This run uses the IHP SG13G2 PDK with a modified .lib file. The gates' delay, capacitance and power values were changed, so the results differ from those of the original IHP SG13G2. The other PDK files (.lef, .gds, wire RC) are unchanged.

`src/rtl/demux_1to4_8b_buf.sv`:
```
// 1-to-4 demultiplexer with one holding register per output port.
// An accepted input byte is registered into the target port and is held
// there, with its valid flag set, until that port's consumer takes it.
// Optional feature: define DEMUX_RR_EN to ignore sel and distribute bytes
// round-robin over ports 0..3 (pointer advances only on accept).
module demux_1to4_8b_buf #(
   parameter int unsigned WIDTH = 8
) (
   input  logic             clk,
   input  logic             rst,
   input  logic [WIDTH-1:0] in,
   input  logic [1:0]       sel,
   input  logic             in_valid,
   output logic             in_ready,
   output logic [WIDTH-1:0] a,
   output logic [WIDTH-1:0] b,
   output logic [WIDTH-1:0] c,
   output logic [WIDTH-1:0] d,
   output logic [3:0]       out_valid,
   input  logic [3:0]       out_ready
);

   logic [WIDTH-1:0] data_q [4];
   logic [WIDTH-1:0] data_d [4];
   logic [3:0]       full_q;
   logic [3:0]       full_d;
   logic [1:0]       tgt;
   logic             accept;

`ifdef DEMUX_RR_EN
   logic [1:0] ptr_q;
   logic [1:0] ptr_d;
   logic       unused_sel;

   // sel has no role in round-robin mode
   assign unused_sel = ^sel;
   assign tgt        = ptr_q;
`else
   assign tgt = sel;
`endif

   // A full target can still accept if it is being drained this cycle
   assign in_ready = ~full_q[tgt] | out_ready[tgt];
   assign accept   = in_valid & in_ready;

   // Next-state: drains clear flags, an accept then (re)loads the target port
   always_comb begin
      full_d = full_q;
      for (int i = 0; i < 4; i++) begin
         data_d[i] = data_q[i];
         if (full_q[i] && out_ready[i]) begin
            full_d[i] = 1'b0;
         end
      end
      if (accept) begin
         full_d[tgt] = 1'b1;
         data_d[tgt] = in;
      end
   end

`ifdef DEMUX_RR_EN
   // Pointer advances only on accept; stalls on a blocked port
   always_comb begin
      ptr_d = ptr_q;
      if (accept) begin
         ptr_d = ptr_q + 2'd1;
      end
   end

   // Round-robin pointer register
   always_ff @(posedge clk) begin
      if (rst) begin
         ptr_q <= 2'd0;
      end else begin
         ptr_q <= ptr_d;
      end
   end
`endif

   // Holding registers and full flags
   always_ff @(posedge clk) begin
      if (rst) begin
         full_q <= 4'b0000;
         for (int i = 0; i < 4; i++) begin
            data_q[i] <= '0;
         end
      end else begin
         full_q <= full_d;
         for (int i = 0; i < 4; i++) begin
            data_q[i] <= data_d[i];
         end
      end
   end

   assign out_valid = full_q;
   assign a         = data_q[0];
   assign b         = data_q[1];
   assign c         = data_q[2];
   assign d         = data_q[3];

endmodule

```
`config.mk`:
```
export PLATFORM = ihp-sg13g2
export DESIGN_NAME = demux_1to4_8b_buf
export DESIGN_NICKNAME = d
export VERILOG_FILES = /design/src/rtl/demux_1to4_8b_buf.sv
export SDC_FILE = /design/constraint.sdc
export NUM_CORES = 1
export LEC_CHECK = 0
export BUFFER_PORTS_ARGS = -buffer_cell sg13g2_buf_4
export CAP_MARGIN = 20
export CORE_MARGIN = 20
export CORE_UTILIZATION = 52
export DETAILED_ROUTE_END_ITERATION = 10
export LIB_FILES = /design/modified/sg13g2_stdcell_typ_1p20V_25C.lib
export PLACE_DENSITY_LB_ADDON = 0.05
export SYNTH_ARGS = -nofsm -noshare
export SYNTH_HDL_FRONTEND = slang
export SYNTH_SLANG_ARGS = --single-unit
```
`constraint.sdc`:
```
create_clock -name clk -period 0.8 [get_ports clk]
set_clock_uncertainty 0.2 [all_clocks]
set_input_delay 0.12 -clock clk [delete_from_list [all_inputs] [get_ports clk]]
set_output_delay 0.12 -clock clk [all_outputs]
set_load 0.01 [all_outputs]
```
`ihp-sg13g2_excerpts/config.mk`:
```
# Excerpt of ihp-sg13g2/config.mk
# A value set with ?= is a default, which the design's own settings replace.
export DONT_USE_CELLS += \
sg13g2_lgcp_1 \
sg13g2_sighold \
sg13g2_slgcp_1 \
sg13g2_dfrbp_2
export IO_PLACER_V ?= Metal2
export IO_PLACER_H ?= Metal3
export MIN_ROUTING_LAYER    ?= Metal2
export MAX_ROUTING_LAYER    ?= Metal5
```
`ihp-sg13g2_excerpts/tech.lef`:
```
# Excerpt of ihp-sg13g2/lef/sg13g2_tech.lef
LAYER Metal1
  TYPE ROUTING ;
  DIRECTION HORIZONTAL ;
  PITCH 0.42 ;
  WIDTH 0.16 ;
END Metal1
LAYER Metal2
  TYPE ROUTING ;
  DIRECTION VERTICAL ;
  PITCH 0.48 ;
  WIDTH 0.20 ;
END Metal2
LAYER Metal3
  TYPE ROUTING ;
  DIRECTION HORIZONTAL ;
  PITCH 0.42 ;
  WIDTH 0.20 ;
END Metal3
LAYER Metal4
  TYPE ROUTING ;
  DIRECTION VERTICAL ;
  PITCH 0.48 ;
  WIDTH 0.20 ;
END Metal4
LAYER Metal5
  TYPE ROUTING ;
  DIRECTION HORIZONTAL ;
  PITCH 0.42 ;
  WIDTH 0.20 ;
END Metal5
# Excerpt of ihp-sg13g2/lef/sg13g2_stdcell.lef
SITE CoreSite
  CLASS CORE ;
  SIZE 0.48 BY 3.78 ;
END CoreSite
```
`ihp-sg13g2_excerpts/setRC.tcl`:
```
# Excerpt of ihp-sg13g2/setRC.tcl
# kohm/um and pF/um, for estimates until the routed wires are extracted.
set_layer_rc -layer Metal2 -resistance 2.53519E-03 -capacitance 1.69121E-04
set_layer_rc -layer Metal3 -resistance 1.54329E-03 -capacitance 1.82832E-04
set_layer_rc -layer Metal4 -resistance 6.31424E-04 -capacitance 1.66454E-04
set_layer_rc -layer Metal5 -resistance 6.84051E-04 -capacitance 8.57431E-05
set_wire_rc -signal -resistance 2.07259E-03 -capacitance 1.73072E-04
set_wire_rc -clock -resistance 2.48603E-03 -capacitance 1.44812E-04
```
`ihp-sg13g2_excerpts/modified/cells.lib`:
```
/* modified .lib (not the original values) */
/* Excerpt of the modified library that the flow read. It holds, for a selection of cell families,
   the type with the most total area after synthesis (run 1). Some cells of the worst setup path
   after synthesis (run 1) are included. Delay tables are given for some arcs of that path, cut to
   the rows and columns near its slews and loads. Of an arc's conditions, only those that set its
   delay on the path are kept. The other tables are samples, cut to their first index points.
   Everything else is left out. */
/* /design/modified/sg13g2_stdcell_typ_1p20V_25C.lib (modified) */
library (sg13g2_stdcell_typ_1p20V_25C) {
  delay_model : table_lookup;
  capacitive_load_unit (1,pf);
  leakage_power_unit : "1pW";
  time_unit : "1ns";
  voltage_unit : "1V";
  nom_voltage : 1.2;
  power_lut_template (POWER_7x7ds1) {
    variable_1 : input_transition_time;
    variable_2 : total_output_net_capacitance;
  }
  lu_table_template (TIMING_DELAY_7x7ds1) {
    variable_1 : input_net_transition;
    variable_2 : total_output_net_capacitance;
  }
  power_lut_template (passive_POWER_7x1ds1) {
    variable_1 : input_transition_time;
  }
  cell (sg13g2_a21oi_1) {
    area : 9.072;
    cell_leakage_power : 261.008;
    pin (Y) {
      direction : "output";
      function : "!((A1*A2)+B1)";
      timing () {
        related_pin : "A1";
        timing_sense : negative_unate;
        timing_type : combinational;
        cell_rise (TIMING_DELAY_7x7ds1) {
          index_1 ("0.0186, 0.0966, 0.174");
          index_2 ("0.001, 0.0234, 0.039");
          values ( \
            "0.03659, 0.139388, 0.209614", \
            "0.0566653, 0.164706, 0.235263", \
            "0.0676545, 0.185993, 0.257447" \
          );
        }
      }
    }
    pin (A1) {
      direction : "input";
      capacitance : 0.0030742;
    }
    pin (A2) {
      direction : "input";
      capacitance : 0.00311048;
    }
    pin (B1) {
      direction : "input";
      capacitance : 0.00293586;
    }
  }
  cell (sg13g2_buf_4) {
    area : 14.5152;
    cell_leakage_power : 428.44;
    pin (X) {
      direction : "output";
      function : "A";
      timing () {
        related_pin : "A";
        timing_sense : positive_unate;
        timing_type : combinational;
        cell_fall (TIMING_DELAY_7x7ds1) {
          index_1 ("0.0186, 0.0966");
          index_2 ("0.001, 0.0936");
          values ( \
            "0.0537024, 0.108916", \
            "0.0858668, 0.141947" \
          );
        }
      }
    }
    pin (A) {
      direction : "input";
      capacitance : 0.00414641;
    }
  }
  cell (sg13g2_dfrbpq_1) {
    area : 48.9888;
    cell_leakage_power : 862.772;
    pin (Q) {
      direction : "output";
      function : "IQ";
      timing () {
        related_pin : "CLK";
        timing_sense : non_unate;
        timing_type : rising_edge;
        cell_rise (TIMING_DELAY_7x7ds1) {
          index_1 ("0.0186, 0.0966, 0.174");
          index_2 ("0.001, 0.0234, 0.039");
          values ( \
            "0.10004, 0.141796, 0.169518", \
            "0.124085, 0.166209, 0.194006", \
            "0.140513, 0.18256, 0.210349" \
          );
        }
      }
    }
    pin (CLK) {
      direction : "input";
      capacitance : 0.00321283;
      internal_power () {
        rise_power (passive_POWER_7x1ds1) {
          index_1 ("0.0186, 0.0966");
          values ( \
            "0.0115991, 0.0111935" \
          );
        }
      }
    }
    pin (D) {
      direction : "input";
      capacitance : 0.00164676;
    }
    pin (RESET_B) {
      direction : "input";
      capacitance : 0.00590053;
    }
    ff (IQ,IQN) {
      clear : "RESET_B'";
      clocked_on : "CLK";
      next_state : "D";
    }
  }
  cell (sg13g2_inv_1) {
    area : 5.4432;
    cell_leakage_power : 95.1348;
    pin (Y) {
      direction : "output";
      function : "!(A)";
      timing () {
        related_pin : "A";
        timing_sense : negative_unate;
        timing_type : combinational;
        cell_rise (TIMING_DELAY_7x7ds1) {
          index_1 ("0.0186, 0.0966, 0.174");
          index_2 ("0.001, 0.0234");
          values ( \
            "0.0172743, 0.0713134", \
            "0.0334601, 0.106998", \
            "0.0415458, 0.135265" \
          );
        }
      }
    }
    pin (A) {
      direction : "input";
      capacitance : 0.00240866;
    }
  }
  cell (sg13g2_mux2_1) {
    area : 18.144;
    cell_leakage_power : 315.314;
    pin (X) {
      direction : "output";
      function : "(!S*A0)+(S*A1)";
      timing () {
        related_pin : "S";
        timing_sense : negative_unate;
        timing_type : combinational;
        when : "(A0 * !A1)";
        cell_rise (TIMING_DELAY_7x7ds1) {
          index_1 ("0.0186, 0.0966");
          index_2 ("0.001, 0.0234");
          values ( \
            "0.0947608, 0.151539", \
            "0.122068, 0.178931" \
          );
        }
      }
      internal_power () {
        related_pin : "S";
        rise_power (POWER_7x7ds1) {
          index_1 ("0.0186, 0.0966, 0.174");
          index_2 ("0.001, 0.0234, 0.039");
          values ( \
            "0.00880447, 0.00917365, 0.00920032", \
            "0.00871587, 0.00906633, 0.00912298", \
            "0.0086856, 0.00896739, 0.00902714" \
          );
        }
      }
    }
    pin (A0) {
      direction : "input";
      capacitance : 0.00314202;
    }
    pin (A1) {
      direction : "input";
      capacitance : 0.00325961;
    }
    pin (S) {
      direction : "input";
      capacitance : 0.00570685;
    }
  }
  cell (sg13g2_nand2b_1) {
    area : 9.072;
    cell_leakage_power : 156.914;
    pin (Y) {
      direction : "output";
      function : "!(!A_N*B)";
    }
    pin (A_N) {
      direction : "input";
      capacitance : 0.00217491;
    }
    pin (B) {
      direction : "input";
      capacitance : 0.00293461;
    }
  }
  cell (sg13g2_nand3_1) {
    area : 9.072;
    pin (Y) {
      direction : "output";
      function : "!(A*B*C)";
      timing () {
        related_pin : "C";
        timing_sense : negative_unate;
        timing_type : combinational;
        cell_fall (TIMING_DELAY_7x7ds1) {
          index_1 ("0.0186, 0.0966");
          index_2 ("0.001, 0.0234");
          values ( \
            "0.0348622, 0.117433", \
            "0.0505647, 0.136495" \
          );
        }
      }
    }
    pin (A) {
      direction : "input";
      capacitance : 0.00279338;
    }
    pin (B) {
      direction : "input";
      capacitance : 0.00291921;
    }
    pin (C) {
      direction : "input";
      capacitance : 0.00288979;
    }
  }
  cell (sg13g2_nor2b_1) {
    area : 9.072;
    cell_leakage_power : 179.756;
    pin (Y) {
      direction : "output";
      function : "!(A+!B_N)";
      internal_power () {
        related_pin : "B_N";
        rise_power (POWER_7x7ds1) {
          index_1 ("0.0186, 0.0966");
          index_2 ("0.001, 0.0234, 0.039");
          values ( \
            "0.0065051, 0.00675447, 0.00673666", \
            "0.00635656, 0.00667575, 0.00681542" \
          );
        }
      }
    }
    pin (A) {
      direction : "input";
      capacitance : 0.00371282;
    }
    pin (B_N) {
      direction : "input";
      capacitance : 0.00287773;
    }
  }
  cell (sg13g2_nor2b_2) {
    area : 12.7008;
    pin (Y) {
      direction : "output";
      function : "!(A+!B_N)";
      timing () {
        related_pin : "B_N";
        timing_sense : positive_unate;
        timing_type : combinational;
        cell_rise (TIMING_DELAY_7x7ds1) {
          index_1 ("0.0186, 0.0966");
          index_2 ("0.001, 0.0468");
          values ( \
            "0.075415, 0.205423", \
            "0.111921, 0.242042" \
          );
        }
      }
    }
    pin (A) {
      direction : "input";
      capacitance : 0.007203;
    }
    pin (B_N) {
      direction : "input";
      capacitance : 0.0034042;
    }
  }
  cell (sg13g2_tiehi) {
    area : 7.2576;
    cell_leakage_power : 140.52;
    pin (L_HI) {
      direction : "output";
      function : "1";
    }
  }
}
```
The following results are with the modified .lib, not the original.
* After elaboration in Yosys (flattened, before gate mapping)
Memories as Yosys holds them, arrays and structs flattened. Index checks and enable logic that the tools add are counted. Widths: inputs -> output; s select.
Storage, ports and cells: register bits after elaboration 4, memory bits (writable) 32, input bits 17, output and inout port bits 37, logic and storage cells 43, memories 1
Operators by class: magnitude comparators 4, mux-type cells 22, bitwise gates (word level) 9, reductions and logical operators 6
Memories:
- data_q | words 4, bits a word 8, read ports 4, clocked after Yosys merged registers in 0, write ports 4, RTL line 23 | logic [WIDTH-1:0] data_q [4];
Operators by type and width (number):
- $mux 8 | 5
- $bwmux 32 | 1
- $mux 32 | 1
- $demux 8 s2 | 1
- $mux 1 | 10
- $logic_and 1x1->1 | 6
- $or 1x1->1 | 5
- $bmux 1 s2 | 2
- $mux 4 | 1
- $or 4x4->4 | 1
- $ge 3x3->1 const B | 1
- $lt 2x3->1 const B | 1
- $lt 3x1->1 const B | 1
- $not 2->3 | 1
- $demux 1 s2 | 1
- $ge 2x1->1 const B | 1
- $and 1x1->1 | 1
- $not 1->1 | 1

* Logic depth before layout (Yosys ltp)
Gate-level depths: netlist (run 1).
word-level depth 8, depth in mapped cells 4, depth with buffers taken out 3

* Worst setup path before layout (run 1)
OpenSTA, ideal clock, no wires.
path kind input to register, start input port in_valid, end memory data_q[0][0], setup time 75 ps, data arrival time 446 ps, data required time 525 ps, path slack 79 ps, stages 4, buffers on the path 1, cells stage by stage nor2b_2 nand3_1 buf_4 mux2_1
RTL lines:
- start, declared | RTL line 13 | input logic in_valid,
- end, declared | RTL line 23

* Worst setup path after layout (run 1)
start register full_q[3], in the netlist out_valid[3], end output port in_ready
Between the ends: cells in the longest elaborated chain, start to end 4
RTL lines:
- start, declared | RTL line 25 | logic [3:0] full_q;
- start signal, assigned | RTL line 88 | full_q <= full_d;
- $bmux 1 s2 | RTL line 43 | assign in_ready = ~full_q[tgt] | out_ready[tgt];
- $mux 1 (implied by the code) | RTL line 43
- $not 1->1 | RTL line 43
- $or 1x1->1 | RTL line 43
- end, declared | RTL line 14 | output logic in_ready,
No other way between the ends. The select of a mux whose other input is x is not followed.

* Use of the excerpt's cells after synthesis (run 1)
Instances and area:
- dfrbpq_1 | number 36, total area 1763.6 sq um
- mux2_1 | number 32, total area 580.6 sq um
- nor2b_1 | number 36, total area 326.6 sq um
- buf_4 | number 6, total area 87.1 sq um
- nor2b_2 | number 5, total area 63.5 sq um
- a21oi_1 | number 4, total area 36.3 sq um
- nand2b_1 | number 4, total area 36.3 sq um
- nand3_1 | number 2, total area 18.1 sq um
- tiehi | number 1, total area 7.3 sq um
- inv_1 | number 1, total area 5.4 sq um
- other types (3) | number 6, total area 87.1 sq um
- all cells | number 133, total area 3011.9 sq um

* Worst setup path after synthesis (run 1), arc by arc
OpenSTA, ideal clock, no wires.
Start of the path: path kind input to register, input arrival 0.1200 ns
Arc by arc:
- nor2b_2 | pins B_N->Y, transitions rise->rise, slew at the input 0.0000 ns, load capacitance 0.0060 pF, arc delay 0.0809 ns, output arrival 0.2009 ns
- nand3_1 | pins C->Y, transitions rise->fall, slew at the input 0.0418 ns, load capacitance 0.0040 pF, arc delay 0.0506 ns, output arrival 0.2516 ns
- buf_4 | pins A->X, transitions fall->fall, slew at the input 0.0359 ns, load capacitance 0.0483 pF, arc delay 0.0891 ns, output arrival 0.3407 ns
- mux2_1 | pins S->X, transitions fall->rise, slew at the input 0.0440 ns, load capacitance 0.0016 pF, arc delay 0.1053 ns, output arrival 0.4460 ns
End of the path: data arrival time 0.4460 ns, data required time 0.5253 ns, path slack 0.0794 ns

The following results are with the modified .lib, not the original.
==> run summary, run 1 <==
Num ports - 54
Final setup margin - -120 ps
CP max stage delay - 170 ps
RSZ-0062 raised after global routing - yes
Gr usage total - 6.79%
Critical-path cell list - nand2b_1, mux4_1, buf_4
CP top delay family - multiplexers
Vias in the first global route - 1,426
Row count - 19
Min-Delay Path Class - primary input to register
Worst hold path cell count - 4
Crit path kind - register to primary output
FF-to-FF Start - out_valid[3]$_SDFF_PP0_
CTS clk-pin slew, worst paths - 40 ps
Leakage - 0.176 µW
Die area - 13,500 µm²
RePlAce Congestion - 0.532
Worst Setup SP - out_valid[3]$_SDFF_PP0_
First drt pass iteration count - 4
Tapcells - 0
Port bufs - 53
Syn Area/Cell - 22.6 µm²
Area of the mapped netlist - 3010 µm²
Antenna Violating Nets Remaining - 0
Register area share after synthesis - 58.6%
H-tree levels - 3
Post-Synthesis Cells - 133
Gr ovfl total - 0
Status - finished with violations
CP Depth - 3
CTS tree - done
Routed wl Metal3 - 2.57 mm
Initial DRC count - 82
Drt via density - 5.05
Final worst path period share - 115%
Routed WL - 6.58 mm
Wl on Metal2 - 3.96 mm
Leading area contributor after synthesis - dfrbpq_1
Critical path capture point type - primary output
Most used DFF post-synth - dfrbpq_1
Clock latency on the worst-skew pair - 190 ps
Failing checks - hold timing, setup timing
Area of the core - 5450 µm²
DR WL/cell - 25.2 µm
Max-cap violation count - 0
Metal4 WL - 49 µm
First-pass GRT wire length - 9.84 mm
Relative slew margins - 93.4%
Die height - 116 µm
Max-fanout violation count - 0
Worst setup SP type - register
CP max FO - 2
Vias - 1,317
Initial antenna violation count - 0
Max stage delay cell, worst path - mux4_1
Starting Density - 55.3%
Largest net degree at the start of global routing - 9
Final setup violation count - 25
Worst EP arrival - 600 ps
WHS - -26.9 ps
Clock sinks - 36
TritonCTS Buffers - 9
Worst Reg-to-Reg Cells - 6
Die width - 116 µm
Layout Utilization - 83.2%
Post-synth cell types - 13
Fill cells - 193
PD cells - 889 nW/µm²
Worst Hold Launch - sel[1]
# DRC - 0
Register bit count reported by yosys - 36
Final min period - 920 ps
Synth area leaders - dfrbpq_1 59%, mux2_1 19%, nor2b_1 11%, buf_4 2.9%, nor2b_2 2.1%
CTS Root Cell - buf_4
Proportion of layout cells with a drive suffix above 1 - 36.4%
Syn. warnings - 1
Fmax - 1090 MHz
CTS max path bufs - 2
Hpwl dp - 4.97 mm
Hold buffer count at CTS - 2
Nets - 276
Final hold violations - 20
Peak supply drop - 4540 µV
Req. time, crit path - 480 ps
Worst-margin pin slew - 166 ps
Area growth syn-to-layout - 50.5%
Slew Limit Fails - 0
Worst Path Buf+Inv - 1
Diodes inserted - 0
Synth top area share - 58.6%
Synth top cells by count - 36 x dfrbpq_1, 36 x nor2b_1, 32 x mux2_1, 6 x buf_4, 5 x nor2b_2
kinds of logic after synthesis:
kind of cell / share of synthesized area, %
flops: 58.6
buf+inv: 3.98
simple gates: 15.5
other cells: 0.241
mux: 20.5
compound gates: 1.20
cells in the final DEF (no fill, tap or decap), types with 2 or more instances in the layout:
master / count
nand4_1: 2
nand3_1: 2
nand2b_1: 4
a21oi_2: 2
buf_8: 6
buf_1: 14
a21oi_1: 2
nor2b_1: 36
buf_2: 13
mux2_1: 32
tiehi: 36
dfrbpq_1: 34
nor2b_2: 5
buf_4: 67
dlygate4sd3_1: 2
dfrbpq_2: 2
final timing paths:
kind              slack [ps]                   endpoint
setup / recovery        -120                   in_ready
hold / removal           -30    out_valid[2]$_SDFF_PP0_
setup reg to reg         -90  data_q[3][0]$_SDFFE_PP0P_
hold reg to reg           90  data_q[1][2]$_SDFFE_PP0P_
metrics by stage:
stage          TNS, ps  total power [µW]  instance area (µm²)  std cells  worst slack (ps)
6_report         -1440              4030                 4530        261              -120
5_1_grt          -2580              4150                 4530        261              -162
4_1_cts           -661              4010                 4470        257              -108
3_5_place_dp     -1120              3060                 4220        236             -62.1
3_3_place_gp      -817              3050                 4220        236             -51.6
2_1_floorplan        0              2880                 3270        168              79.4
metal layers:
layer	vias up	global-route usage [%]	share of wire (%)
Metal1	693	-	-
Metal3	14	9.79	39
Metal2	610	18.5	60
Metal5	-	0	0
Metal4	0	0	0.74
worst register-to-register path, stage by stage (launching register included):
cell      delay (ps)
dfrbpq_1         120
nand2b_1          40
buf_1             60
buf_2             60
nand4_1          110
buf_4            120
mux2_1           110
state kept, by name (all words and copies together) (netlist names):
name	count
data_q	32
out_valid	4
where the power goes:
group	switching, µW	internal (µW)
sequential	23.5	2640
combinational	155	244
clock	488	484
area by class of cell:
class / instances / area [µm²] / area share [%]
multi-input cells: 86 / 1130 / 25.0
tie cells: 36 / 261 / 5.76
repair buffers: 89 / 1200 / 26.5
inverters: 1 / 5.44 / 0.120
flip-flops and latches: 36 / 1770 / 39.0
clock buffers: 13 / 167 / 3.68
timing repair:
| item | CTS | global route |
|---|---|---|
| endpoints found under the setup margin | 1 | 33 |
| setup buffers | 6 | 5 |
| resized for setup | 2 | 9 |
| pin swaps | 3 | 3 |
| cloned | 0 | 0 |
| hold endpoints to repair | 25 | 22 |
No activity file was read; power rests on OpenSTA's default activity.
==> run 2, diff against run 1 <==
- CORE_UTILIZATION: 52 -> 45
The following results are with the modified .lib, not the original.
==> run 2 against run 1 <==
Effect of this change: the run still ends with hold timing, setup timing unresolved; total power decreased by 0.88%; via count fell by 4.6%; non-clock buffer count increased by 1; core utilization decreased by 10 points; highest routed layer unchanged.
==> run summary, run 2 (synthesized netlist as in run 1, its figures left out) <==
Peak supply drop - 5570 µV
Vias - 1,257
Diodes inserted - 0
Failing checks - hold timing, setup timing
Hold buffer count at CTS - 2
Max-fanout violation count - 0
CP max FO - 2
RePlAce Congestion - 0.510
Layout Utilization - 73.1%
Biggest register - data_q
Gr usage total - 6.07%
Worst hold path cell count - 4
WHS - -48.2 ps
Fmax - 1100 MHz
DR WL/cell - 23.5 µm
Crit path kind - register to primary output
Worst EP arrival - 590 ps
Clock latency on the worst-skew pair - 190 ps
Worst Setup SP - out_valid[3]$_SDFF_PP0_
Die height - 122 µm
Row count - 20
First drt pass iteration count - 4
Final setup violation count - 19
Commonest cells after routing, fill and taps aside - 69 x buf_4, 36 x nor2b_1, 36 x tiehi
Req. time, crit path - 480 ps
Largest net degree at the start of global routing - 9
Die width - 122 µm
Initial DRC count - 46
CTS max path bufs - 2
Hpwl dp - 4.92 mm
Fill cells - 287
CTS Root Cell - buf_4
TritonCTS Buffers - 9
Num ports - 54
CTS clk-pin slew, worst paths - 40 ps
Starting Density - 48.8%
Max-cap violation count - 0
Worst setup SP type - register
Max reg flops - 32
Routed WL - 6.16 mm
Vias in the first global route - 1,386
FF-to-FF Start - out_valid[1]$_SDFF_PP0_
Initial antenna violation count - 0
Final worst path period share - 113%
Slew Limit Fails - 0
PD cells - 886 nW/µm²
Antenna Violating Nets Remaining - 0
Port bufs - 53
Relative slew margins - 93.0%
Area of the core - 6170 µm²
Worst Reg-to-Reg Cells - 5
Worst-margin pin slew - 177 ps
Final hold violations - 27
Proportion of layout cells with a drive suffix above 1 - 35.1%
Final min period - 907 ps
Die area - 14,800 µm²
RSZ-0062 raised after global routing - yes
CTS tree - done
H-tree levels - 3
Critical path capture point type - primary output
Final setup margin - -107 ps
Nets - 277
# DRC - 0
Multi-input gate area - 1120 µm²
Clock sinks - 36
Drt via density - 4.80
Gr ovfl total - 0
Tapcells - 0
Status - finished with violations
Min-Delay Path Class - primary input to register
Worst Hold Launch - in_valid
Most common cell after layout, fill and taps aside - buf_4
Sum Neg Setup Slack - -436 ps
First-pass GRT wire length - 9.44 mm
Register Area - 1770 µm²
Leakage - 0.270 µW
Area growth syn-to-layout - 49.7%
run 2: what timing repair did:
item	CTS	global route
setup endpoints to repair	1	31
pin swaps	3	2
endpoints found under the hold margin	34	28
gates cloned	0	0
gates resized for setup	2	7
setup buffers	6	5
run 2: worst paths after layout:
kind	slack, ps	to
min reg2reg	90	data_q[2][5]$_SDFFE_PP0P_
min	-50	out_valid[3]$_SDFF_PP0_
max reg2reg	-30	data_q[1][4]$_SDFFE_PP0P_
max	-110	in_ready
run 2: metal layers:
| layer | part of all wire (%) | track usage (%) | wire length (µm) | up-vias |
|---|---|---|---|---|
| Metal1 | - | - | - | 694 |
| Metal2 | 59 | 16.5 | 3660 | 561 |
| Metal3 | 40 | 8.77 | 2490 | 2 |
| Metal4 | 0.097 | 0 | 6 | 0 |
| Metal5 | 0 | 0 | 0 | - |
run 2: metrics by stage:
step | power [µW] | setup slack (ps) | instances | area [µm²]
after CTS | 4020 | -111 | 257 | 4450
after global routing | 4130 | -145 | 262 | 4510
final | 3990 | -107 | 262 | 4510
after floorplan | 2880 | 79.4 | 168 | 3270
after detailed placement | 3060 | -72.1 | 236 | 4200
after global placement | 3050 | -49.0 | 236 | 4200
run 2: power by group:
part / total, µW / internal, µW / switching, µW
sequential: 2660 / 2640 / 22.7
clock: 945 / 483 / 462
combinational: 389 / 239 / 150
run 2: layout make-up:
| cell class | count | share of cell area, % |
|---|---|---|
| repair buffers | 90 | 26.3 |
| clock buffers | 13 | 3.70 |
| tie cells | 36 | 5.79 |
| flip-flops and latches | 36 | 39.2 |
| multi-input cells | 86 | 24.9 |
| inverters | 1 | 0.121 |
run 2: worst max-delay path, cell delays in order (launching register included):
cell and delay [ps]:
dfrbpq_2 120, nand2b_1 50, mux4_1 160, buf_4 70
==> run 3, diff against run 2 <==
- ABC_AREA: unset -> 1
- CORE_ASPECT_RATIO: unset -> 2
The following results are with the modified .lib, not the original.
==> run 3 against run 2 <==
Effect of this change: core utilization fell by 2.2 points; routed wire length rose by 30%; sequential share of layout area fell by 7.7 points; critical path depth rose by 3; flip-flop and latch count did not move; critical endpoint unchanged; final cell count rose by 47%; clock power rose by 2.4%; total power rose by 7.5%; critical path type unchanged; the run still ends with hold timing, setup timing unresolved.
==> run summary, run 3 <==
Worst hold path cell count - 5
Most common cell after layout, fill and taps aside - buf_4
First-pass GRT wire length - 12.7 mm
DP Cell Count - 348
Area of the core - 7900 µm²
Routed WL - 7.98 mm
Synth top cells by count - 49 x inv_1, 44 x nand3_1, 36 x dfrbpq_1, 33 x nand2b_2, 32 x nand4_1
Relative slew margins - 95.5%
Worst Reg-to-Reg Cells - 11
Hold EP - data_q[3][0]$_SDFFE_PP0P_
Min-Delay Path Class - primary input to register
Most used DFF post-synth - dfrbpq_1
Port bufs - 53
Critical-path cell list - nand3_1, nand2_1, nand2b_2, nand2_2, buf_8, buf_8
Top-count cell post-synth - inv_1
Req. time, crit path - 480 ps
Final min period - 928 ps
Biggest register - data_q
Tapcells - 0
Diodes inserted - 0
Die height - 168 µm
Syn Area/Cell - 15.7 µm²
Synth top area share - 48.2%
H-tree levels - 3
FF-to-FF Start - out_valid[1]$_SDFF_PP0_
Slew Limit Fails - 0
Post-Synthesis Cells - 233
Critical path capture point type - primary output
Area of the mapped netlist - 3660 µm²
Worst Hold Launch - in_valid
CTS tree - done
Proportion of layout cells with a drive suffix above 1 - 35.4%
TritonCTS Buffers - 9
Commonest cells after routing, fill and taps aside - 64 x buf_4, 48 x inv_1, 44 x nand3_1
Status - finished with violations
CP max stage delay - 120 ps
Max stage delay cell, worst path - dfrbpq_1
Hold buffer count at CTS - 14
CTS max path bufs - 2
Max-fanout violation count - 0
Final setup violation count - 38
Num ports - 54
First drt pass iteration count - 4
CTS clk-pin slew, worst paths - 40 ps
RSZ-0062 raised after global routing - yes
# DRC - 0
Fmax - 1080 MHz
Worst flop-to-flop path endpoint - data_q[1][5]$_SDFFE_PP0P_
Area growth syn-to-layout - 53.2%
Hpwl dp - 6.25 mm
DR WL/cell - 20.8 µm
Final worst path period share - 116%
Final hold violations - 13
Initial DRC count - 143
Max-cap violation count - 0
Vias - 1,919
Row count - 33
Crit path kind - register to primary output
Gr ovfl total - 0
CTS Root Cell - buf_4
Worst Path Buf+Inv - 2
Critical path's most frequent cell - buf_8
Worst-margin pin slew - 112 ps
Register area share after synthesis - 48.2%
CP top delay family - simple AND/OR/NAND/NOR gates
PD cells - 766 nW/µm²
Leakage - 0.359 µW
Clock latency on the worst-skew pair - 200 ps
Initial antenna violation count - 0
Gr usage total - 6.86%
Die width - 104 µm
CP max FO - 4
Failing checks - hold timing, setup timing
Drt via density - 5.00
Worst setup SP type - register
Post-synth cell types - 15
Syn. warnings - 1
Reg-to-reg slack, setup - -120 ps
Antenna Violating Nets Remaining - 0
WHS - -64.2 ps
Max reg flops - 32
Peak supply drop - 11,400 µV
Leading area contributor after synthesis - dfrbpq_1
RePlAce Congestion - 0.490
CP Depth - 6
Worst slack at placement - -175 ps
Worst EP arrival - 610 ps
Synth area leaders - dfrbpq_1 48%, nand2b_2 13%, nand3_1 11%, nand4_1 9.5%, inv_1 7.3%
Finished Layout Cells - 384
Vias in the first global route - 1,982
Nets - 399
Die area - 17,400 µm²
Largest net degree at the start of global routing - 9
Starting Density - 46.3%
Register bit count reported by yosys - 36
Final setup margin - -128 ps
Sum Neg Setup Slack - -3390 ps
Layout Utilization - 70.9%
Clock sinks - 36
-- run 3: layout make-up --
cell class                 instances  area [µm²]
clock buffer                      13         167
fill                             401        2300
inverter                          51         290
multi-input combinational        131        1400
sequential                        36        1770
tie                               36         261
timing repair buffer             117        1710
-- run 3: worst max path at each step --
stage / from / endpoint / slack [ps]
2_1_floorplan: sel[1] / data_q[0][7]$_SDFFE_PP0P_ / 30
3_3_place_gp: sel[1] / data_q[0][4]$_SDFFE_PP0P_ / -140
3_5_place_dp: sel[1] / data_q[0][4]$_SDFFE_PP0P_ / -170
4_1_cts: out_valid[1]$_SDFF_PP0_ / in_ready / -140
5_1_grt: out_valid[3]$_SDFF_PP0_ / in_ready / -180
6_report: out_valid[1]$_SDFF_PP0_ / in_ready / -130
-- run 3: repair_timing --
action / 4_1_cts / 5_1_grt
setup buffers: 8 / 3
endpoints found under the setup margin: 36 / 41
endpoints found under the hold margin: 36 / 15
pin swaps: 17 / 5
resized for setup: 8 / 10
-- run 3: layer usage --
| metal | up-vias | GRT usage [%] | share of wire (%) | wire length, µm |
|---|---|---|---|---|
| Metal3 | 47 | 8.37 | 36 | 2840 |
| Metal1 | 1056 | - | - | - |
| Metal4 | 0 | 0.140 | 3.4 | 270 |
| Metal2 | 816 | 20.6 | 61 | 4870 |
| Metal5 | - | 0 | 0 | 0 |
-- run 3: kinds of logic after synthesis --
family,share of synthesized area (%)
buffers and inverters,13.2
DFF,48.2
other,0.198
and+or+nand+nor,38.4
-- run 3: stage by stage --
step / instance area [µm²] / total power, µW
5_1_grt: 5600 / 4470
3_5_place_dp: 5050 / 3290
3_3_place_gp: 5050 / 3280
4_1_cts: 5540 / 4310
2_1_floorplan: 3910 / 3000
6_report: 5600 / 4290
-- run 3: worst reg2reg max path, stage by stage, from the launching register on --
cell	delay (ps)
dfrbpq_1	120
nand3_1	40
nand2_1	30
nand2b_2	50
nand2_2	50
buf_1	70
buf_2	70
buf_8	70
buf_8	60
nand4_1	20
nand3_1	40
inv_1	30
-- run 3: report_power, final --
group	internal, µW	switching (µW)
clock	483	485
sequential	2670	29.8
combinational	360	264
total	3520	779
